[src/rtl/pc_fetch_seq_if.sv]
// pc_fetch_seq_if
//   Bundles the fetch sequencer's memory, decode and PC-compute signals.
//   master : the fetch sequencer (drives PC, memory request, held instruction).
//   slave  : the environment (memory, decode, PC-compute stage).
//   Signals:
//     next_pc    PC_W  next PC from PC-compute stage (meaningful while inst_valid)
//     cur_pc     PC_W  current PC to PC-compute stage
//     imem_addr  PC_W  instruction memory address
//     imem_req   1     fetch request
//     imem_rdata PC_W  instruction word from memory
//     imem_valid 1     imem_rdata valid this cycle
//     inst       PC_W  held instruction to decode
//     inst_pc    PC_W  PC of held instruction
//     inst_valid 1     inst/inst_pc valid
//     inst_ready 1     decode accepts inst this cycle
//     halted     1     halt instruction retired
//     retired    16    count of accepted instructions, wraps
interface pc_fetch_seq_if #(
    parameter int PC_W = 16
);
    logic [PC_W-1:0] next_pc;
    logic [PC_W-1:0] cur_pc;
    logic [PC_W-1:0] imem_addr;
    logic            imem_req;
    logic [PC_W-1:0] imem_rdata;
    logic            imem_valid;
    logic [PC_W-1:0] inst;
    logic [PC_W-1:0] inst_pc;
    logic            inst_valid;
    logic            inst_ready;
    logic            halted;
    logic [15:0]     retired;

    modport master (
        input  next_pc,
        output cur_pc,
        output imem_addr,
        output imem_req,
        input  imem_rdata,
        input  imem_valid,
        output inst,
        output inst_pc,
        output inst_valid,
        input  inst_ready,
        output halted,
        output retired
    );

    modport slave (
        output next_pc,
        input  cur_pc,
        input  imem_addr,
        input  imem_req,
        output imem_rdata,
        output imem_valid,
        input  inst,
        input  inst_pc,
        input  inst_valid,
        output inst_ready,
        input  halted,
        input  retired
    );
endinterface

[src/rtl/pc_fetch_seq.sv]
// pc_fetch_seq
//   Owns the architectural PC and sequences instruction fetch for the
//   single-issue core: requests one word at a time from instruction memory,
//   holds it for decode under a valid/ready handshake, takes the next PC from
//   the PC-compute stage on accept, and stops permanently on a halt opcode.
//   Ports:
//     clk    in  system clock, rising edge
//     rst_n  in  asynchronous active-low reset
//     bus    master side of pc_fetch_seq_if (memory, decode, PC loop)
module pc_fetch_seq #(
    parameter int              PC_W       = 16,
    parameter logic [PC_W-1:0] RESET_PC   = '0,
    parameter logic [3:0]      HLT_OPCODE = 4'hF
) (
    input  logic          clk,
    input  logic          rst_n,
    pc_fetch_seq_if.master bus
);

    typedef enum logic [1:0] {
        BOOT  = 2'd0,
        FETCH = 2'd1,
        HOLD  = 2'd2,
        HALT  = 2'd3
    } state_t;

    state_t          state_q,   state_d;
    logic [PC_W-1:0] pc_q,      pc_d;
    logic [PC_W-1:0] inst_q,    inst_d;
    logic [PC_W-1:0] inst_pc_q, inst_pc_d;
    logic [15:0]     retired_q, retired_d;

    // PC is halfword aligned; bit 0 of any incoming target is dropped.
    function automatic logic [PC_W-1:0] align_halfword(input logic [PC_W-1:0] addr);
        return addr & ~{{(PC_W-1){1'b0}}, 1'b1};
    endfunction

    // ---- State registers ----
    always_ff @(posedge clk or negedge rst_n) begin
        if (!rst_n) begin
            state_q   <= BOOT;
            pc_q      <= RESET_PC;
            inst_q    <= '0;
            inst_pc_q <= '0;
            retired_q <= '0;
        end else begin
            state_q   <= state_d;
            pc_q      <= pc_d;
            inst_q    <= inst_d;
            inst_pc_q <= inst_pc_d;
            retired_q <= retired_d;
        end
    end

    // ---- Next-state logic ----
    always_comb begin
        state_d   = state_q;
        pc_d      = pc_q;
        inst_d    = inst_q;
        inst_pc_d = inst_pc_q;
        retired_d = retired_q;

        case (state_q)
            // One idle cycle after reset release before the first request.
            BOOT: state_d = FETCH;

            FETCH: begin
                if (bus.imem_valid) begin
                    inst_d    = bus.imem_rdata;
                    inst_pc_d = pc_q;
                    state_d   = HOLD;
                end
            end

            HOLD: begin
                if (bus.inst_ready) begin
                    retired_d = retired_q + 16'd1;
                    // A halt retires but leaves the PC where it is.
                    if (inst_q[PC_W-1 -: 4] == HLT_OPCODE) begin
                        state_d = HALT;
                    end else begin
                        pc_d    = align_halfword(bus.next_pc);
                        state_d = FETCH;
                    end
                end
            end

            HALT: state_d = HALT;

            default: state_d = BOOT;
        endcase
    end

    // ---- Outputs: registered state or decoded from state ----
    assign bus.cur_pc     = pc_q;
    assign bus.imem_addr  = pc_q;
    assign bus.imem_req   = (state_q == FETCH);
    assign bus.inst       = inst_q;
    assign bus.inst_pc    = inst_pc_q;
    assign bus.inst_valid = (state_q == HOLD);
    assign bus.halted     = (state_q == HALT);
    assign bus.retired    = retired_q;

endmodule

[src/flat_wrapper.sv]
// flat-port wrapper written by rule: the top's interface ports become plain ports
module pc_fetch_seq_flat 
#(
    parameter int              PC_W       = 16,
    parameter logic [PC_W-1:0] RESET_PC   = '0,
    parameter logic [3:0]      HLT_OPCODE = 4'hF
)
  (clk, rst_n, bus_next_pc, bus_cur_pc, bus_imem_addr, bus_imem_req, bus_imem_rdata, bus_imem_valid, bus_inst, bus_inst_pc, bus_inst_valid, bus_inst_ready, bus_halted, bus_retired);
  pc_fetch_seq_if #(.PC_W(PC_W)) bus_i ();
  input  logic clk;
  input  logic rst_n;
  input wire logic [$bits(bus_i.next_pc)-1:0] bus_next_pc;
  output wire logic [$bits(bus_i.cur_pc)-1:0] bus_cur_pc;
  output wire logic [$bits(bus_i.imem_addr)-1:0] bus_imem_addr;
  output wire logic [$bits(bus_i.imem_req)-1:0] bus_imem_req;
  input wire logic [$bits(bus_i.imem_rdata)-1:0] bus_imem_rdata;
  input wire logic [$bits(bus_i.imem_valid)-1:0] bus_imem_valid;
  output wire logic [$bits(bus_i.inst)-1:0] bus_inst;
  output wire logic [$bits(bus_i.inst_pc)-1:0] bus_inst_pc;
  output wire logic [$bits(bus_i.inst_valid)-1:0] bus_inst_valid;
  input wire logic [$bits(bus_i.inst_ready)-1:0] bus_inst_ready;
  output wire logic [$bits(bus_i.halted)-1:0] bus_halted;
  output wire logic [$bits(bus_i.retired)-1:0] bus_retired;
  assign bus_i.next_pc = bus_next_pc;
  assign bus_cur_pc = bus_i.cur_pc;
  assign bus_imem_addr = bus_i.imem_addr;
  assign bus_imem_req = bus_i.imem_req;
  assign bus_i.imem_rdata = bus_imem_rdata;
  assign bus_i.imem_valid = bus_imem_valid;
  assign bus_inst = bus_i.inst;
  assign bus_inst_pc = bus_i.inst_pc;
  assign bus_inst_valid = bus_i.inst_valid;
  assign bus_i.inst_ready = bus_inst_ready;
  assign bus_halted = bus_i.halted;
  assign bus_retired = bus_i.retired;
  pc_fetch_seq #(.PC_W(PC_W), .RESET_PC(RESET_PC), .HLT_OPCODE(HLT_OPCODE)) u_core (.clk(clk), .rst_n(rst_n), .bus(bus_i));
endmodule
[config.mk]
export PLATFORM = ihp-sg13g2
export DESIGN_NAME = pc_fetch_seq_flat
export DESIGN_NICKNAME = d
export VERILOG_FILES = /design/src/rtl/pc_fetch_seq_if.sv /design/src/rtl/pc_fetch_seq.sv /design/src/flat_wrapper.sv
export SDC_FILE = /design/constraint.sdc
export NUM_CORES = 1
export LEC_CHECK = 0
export BUFFER_PORTS_ARGS = -buffer_cell sg13g2_buf_4
export CAP_MARGIN = 30
export CORE_MARGIN = 24
export CORE_UTILIZATION = 35
export DETAILED_ROUTE_END_ITERATION = 8
export HOLD_SLACK_MARGIN = 0.12
export PLACE_DENSITY = 0.66
export SLEW_MARGIN = 15
export SYNTH_ARGS = -nofsm -noshare
export SYNTH_HDL_FRONTEND = slang
export SYNTH_SLANG_ARGS = --single-unit
[constraint.sdc]
create_clock -name clk -period 3.3 [get_ports clk]
set_clock_uncertainty 0.1 [all_clocks]
set_input_delay 0.33 -clock clk [delete_from_list [all_inputs] [get_ports clk]]
set_output_delay 0.33 -clock clk [all_outputs]
set_load 0.02 [all_outputs]
==> impl_results.md, run 1 <==
* P&R area growth vs syn at 54.0%
* Final cell count without fillers at 346
* Well tap count at 0
* Finished Cell Area at 7270 um2
* Unrepaired setup endpoints after global routing: no
* P_leak at 443 nW
* GP Congestion at 0.558
* Synth warn at 1
* # IOs at 119
* # DRC at 0
* Worst Max-Slew Pin Slew at 500 ps
* First-pass GRT wire length at 16000 um
* Max-slew violation count at 0
* Worst Setup End Kind: flip-flop
* Peak fanout along the critical path at 8
* Clock buffer depth at 2
* Hold depth at 1
* Layout fillers at 646
* Final Cycle Share at 57.1%
* Routed len/inst at 30.3 um
* Share of cells above drive strength 1 at 38.2%
* Largest stage delay on the critical path at 470 ps
* Storage element area at 3140 um2
* Flops & latches, synth at 64
* Final Critical Period at 1880 ps
* FMAX at 0.531 GHz
* Area of the multi-input gates at 1380 um2
* Final hold vios at 0
* CTS tree: built
* GRT Overall Usage at 5.59%
* Reg clk slew, reported paths at 30 ps
* WP data arrival at 1990 ps
* Row cnt at 30
* Htree depth at 4
* VDD IR max at 1.86 mV
* Worst path slowest cell: nor2b_1
* Worst setup SP type: input pin
* Power Total at 1.67 mW
* Total core area at 13100 um2
* FF-to-FF path depth at 4
* Slew margin rel. at 80.1%
* Die area at 26900 um2
* Vias in the first global route at 2141
* Post-Syn Area per Cell at 25.2 um2
* CTS Buf Count at 17
* DP HPWL at 8150 um
* Post-CTS sizing at 0
* Worst skew pair latency at 330 ps
* Via/cell ratio at 5.19
* DRT antenna net count at 0
* Power Dens Cells at 230 nW/um2
* Num Clock Sinks at 64
* Iter 0 DRT Violations at 74
* DRT Pass-1 Iters at 4
* Max-fanout violation count at 1
* Port Buffers at 114
* Via count at 1797
* Outcome: finished, violations left
* # diodes at 0
* Primary FF master, synth: dfrbpq_1
* Worst hold path class: reg2reg
* Sequential share of the synthesized area at 66.4%
* Failing checks: fanout limit
* Largest net degree at the start of global routing at 17
* Cell count after synthesis at 187
* Setup WS post-layout at 1420 ps
* Mapped cell area at 4720 um2
* Synth top area share at 66.4%
* Final wirelength at 10500 um
* Count leader, synth: dfrbpq_1
* DIE HEIGHT at 164 um
* Die W at 164 um
* Placed inst area at 6320 um2
* Cell variety after synth at 22
* Grt ovf at 0
* Crit-path cells: dlygate4sd3_1 -> buf_4 -> nand3b_1 -> nor2b_1 -> buf_1 -> mux2_1
* Synth cell count leaders: dfrbpq_1 (64), mux2_1 (46), buf_1 (21)
* WP data required at 3410 ps
* Final Setup Violations at 0
* Initial antenna violation count at 0
* Hold buffers post-CTS at 34
* Area leader, netlist: dfrbpq_1
* CTS root buffer: buf_4
* Post-CTS setup buffers at 0
* Setup WS pre-CTS at 1370 ps
* Final nets at 384
* Synth area leaders: dfrbpq_1 (66%), mux2_1 (18%), xnor2_1 (4.0%)
* Starting Density at 36.0%
* WS Path Type: in2reg
* Max Cap Viol at 0
* Inst Count DP at 295
* TNS Setup at 0 ps
==> metal layers <==
layer	routed length (um)	up-vias	track usage (%)
Metal5	0	-	0
Metal3	4950	6	9.34
Metal2	5530	796	13.5
Metal1	-	995	-
Metal4	7	0	0
==> state kept, by name, summed over array words and instances (netlist names) <==
register,count
u_core.state_q,2
u_core.bus.retired,16
u_core.bus.cur_pc,15
u_core.bus.inst,16
u_core.bus.inst_pc,15
==> logic make-up (layout without fill, tap and decap cells) <==
| logic type | count (synthesis) | in the layout | share of synthesized area [%] |
|---|---|---|---|
| muxes | 46 | 46 | 17.7 |
| buffers and inverters | 27 | 184 | 4.19 |
| other | 1 | 3 | 0.154 |
| and+or+nand+nor | 31 | 31 | 6.19 |
| DFF | 64 | 64 | 66.4 |
| xor gates and xnor gates | 16 | 16 | 4.92 |
| AOI/OAI and AO/OA | 2 | 2 | 0.422 |
==> power by group <==
part	switching [mW]	total [mW]	internal (mW)
Sequential	0	1.04	1.04
Clock	0.206	0.570	0.364
Combinational	0.0195	0.0614	0.0419
Total	0.225	1.67	1.45
==> metrics by stage <==
| stage | hold WS (ps) | util [%] |
|---|---|---|
| 4_1_cts | 185 | 55.4 |
| 3_5_place_dp | 177 | 48.2 |
| 6_report | 180 | 55.4 |
| 5_1_grt | 203 | 55.4 |
| 2_1_floorplan | 215 | - |
| 3_3_place_gp | 174 | 48.2 |
==> worst max-delay path: cells and delay by family <==
kind	cells	cell delay [ps]
AND/OR/NAND/NOR	2	680
multiplexers	1	210
buffers and inverters	3	770
==> worst paths after layout <==
check	from	end	slack, ps
max	bus_inst_ready	u_core.bus.cur_pc[8]	1420
min	u_core.bus.retired[15]	u_core.bus.retired[15]	180
max in group asynchronous	rst_n	u_core.bus.inst_pc[10]	1840
min reg2reg	u_core.bus.retired[15]	u_core.bus.retired[15]	180
max reg2reg	u_core.state_q[1]	u_core.bus.cur_pc[8]	1600
min in group asynchronous	rst_n	u_core.bus.retired[14]	480
==> cell usage in the layout (no fill, tap or decap) <==
cell type | Yosys | final
nand3b_1 | 1 | 1
dlygate4sd3_1 | 0 | 34
and4_1 | 1 | 1
inv_1 | 4 | 4
a22oi_1 | 1 | 1
buf_1 | 21 | 15
buf_8 | 0 | 16
nand3_1 | 6 | 6
a21oi_1 | 1 | 1
nor2b_1 | 2 | 2
tielo | 1 | 3
nand2b_1 | 1 | 1
nor3_1 | 2 | 2
nor2_1 | 3 | 3
nand4_1 | 4 | 4
buf_4 | 1 | 115
mux2_1 | 46 | 46
xor2_1 | 3 | 3
nor4_2 | 1 | 1
dfrbpq_1 | 64 | 64
nand2_1 | 7 | 7
and2_1 | 3 | 3
xnor2_1 | 13 | 13
==> final cells by class <==
type | count | share of cell area, %
clock buffers | 17 | 5.39
inverters | 4 | 0.300
multi-input cells | 95 | 19.0
flip-flops and latches | 64 | 43.1
tie cells | 3 | 0.300
repair buffers | 163 | 31.9
No activity file was read; power rests on OpenSTA's default activity.
==> run 2: changes to the inputs <==
Settings changed: PLACE_DENSITY 0.66 to 0.68.
Clock period 3.3 ns to 1.7 ns, I/O delays scaled along.
==> run 2 against run 1 <==
The run still ends with fanout limit unresolved. Cell count grew 0.87%. Global-route usage is essentially flat. Hold slack lost 1.7 ps. Critical path depth grew 1. Worst setup slack lost 1000 ps. Power grew 94%. Largest power group unchanged. Highest routed layer unchanged.
==> impl_results.md, run 2 (synthesis results as in run 1) <==
* WP data required at 1810 ps
* CTS tree: built
* Initial antenna violation count at 0
* Num Clock Sinks at 64
* Via count at 1807
* FMAX at 0.757 GHz
* Die area at 26900 um2
* Layout fillers at 668
* Port Buffers at 114
* DIE HEIGHT at 164 um
* Row cnt at 30
* Worst setup SP type: input pin
* Vias in the first global route at 2128
* Die W at 164 um
* WS Path Type: in2reg
* Failing checks: fanout limit
* Max Cap Viol at 0
* Unrepaired setup endpoints after global routing: no
* Share of cells above drive strength 1 at 39.8%
* CTS root buffer: buf_4
* Reg clk slew, reported paths at 30 ps
* FF-to-FF path depth at 5
* Max-fanout violation count at 1
* GRT Overall Usage at 5.64%
* P&R area growth vs syn at 55.1%
* # diodes at 0
* WP data arrival at 1430 ps
* Worst hold path class: reg2reg
* Final Setup Violations at 0
* Iter 0 DRT Violations at 55
* Htree depth at 4
* Slew margin rel. at 88.3%
* Final hold vios at 0
* TNS Setup at 0 ps
* Largest net degree at the start of global routing at 17
* VDD IR max at 3.37 mV
* # IOs at 119
* Worst Setup End Kind: flip-flop
* Worst hold slack at 178 ps
* Starting Density at 36.0%
* Final Critical Period at 1320 ps
* Most common cell after layout, fill and taps aside: buf_4
* Well tap count at 0
* DRT Pass-1 Iters at 4
* Routed len/inst at 30.2 um
* Power Dens Cells at 444 nW/um2
* Clock buffer depth at 2
* Post-CTS setup buffers at 0
* Peak fanout along the critical path at 8
* Worst Max-Slew Pin Slew at 294 ps
* Most frequent cells in the layout: buf_4 (115), dfrbpq_1 (64), mux2_1 (46), dlygate4sd3_1 (34), buf_8 (17)
* Hold depth at 1
* DRT antenna net count at 0
* CTS Buf Count at 17
* Outcome: finished, violations left
* Total core area at 13100 um2
* Final Cycle Share at 77.7%
* Worst skew pair latency at 330 ps
* First-pass GRT wire length at 16100 um
* Final wirelength at 10500 um
* DP HPWL at 8310 um
* P_leak at 438 nW
* Grt ovf at 0
* Via/cell ratio at 5.18
* GP Congestion at 0.546
* Max-slew violation count at 0
* Final nets at 387
* # DRC at 0
run 2: cell count changes in the layout (fill, tap and decap cells not counted):
| cell | previous run | this run |
|---|---|---|
| buf_1 | 15 | 11 |
| buf_8 | 16 | 17 |
| buf_2 | 0 | 6 |
run 2: final timing paths:
path,slack (ps),to,start
setup / recovery,380,u_core.bus.inst[7],bus_imem_valid
hold / removal,180,u_core.bus.retired[15],u_core.bus.retired[15]
max in group asynchronous,720,u_core.bus.inst[14],rst_n
hold reg to reg,180,u_core.bus.retired[15],u_core.bus.retired[15]
setup reg to reg,410,u_core.bus.retired[10],u_core.bus.retired[0]
min in group asynchronous,330,u_core.bus.inst_pc[12],rst_n
run 2: per-layer routing:
layer	track usage (%)	vias up	wire length (um)
Metal5	0	-	0
Metal4	0	0	16
Metal2	14.0	803	5850
Metal3	9.10	6	4680
Metal1	-	998	-
run 2: stage by stage:
stage                     std cells  area [um2]  total power, mW  util, %  worst slack [ps]
final                           349        7320             3.25     55.8               378
after floorplan                 189        4730             2.05        -               482
after CTS                       349        7320             3.27     55.8               366
after global routing            349        7320             3.35     55.8               289
after global placement          298        6370             2.11     48.6               414
after detailed placement        298        6370             2.12     48.6               402
run 2: area by class of cell:
| type | instances | area (um2) | share of cell area, % |
|---|---|---|---|
| flip-flops and latches | 64 | 3140 | 42.8 |
| inverters | 4 | 21.8 | 0.298 |
| repair buffers | 166 | 2370 | 32.4 |
| tie cells | 3 | 21.8 | 0.298 |
| multi-input cells | 95 | 1380 | 18.8 |
| clock buffers | 17 | 392 | 5.36 |
run 2: repair_timing:
| action | in CTS | in global routing |
|---|---|---|
| hold buffers | 34 | 0 |
| hold endpoints to repair | 62 | 0 |
| gates resized for setup | 0 | 0 |
run 2: where the power goes:
part           internal (mW)  switching [mW]
clock                  0.707           0.392
combinational         0.0818          0.0383
sequential              2.03               0
total                   2.81           0.431
run 2: worst max-delay path, stage by stage:
cell and delay [ps]:
dlygate4sd3_1 360, buf_4 90, nand2_1 60, nor2_1 250
buf_8 160, buf_2 150, mux2_1 190
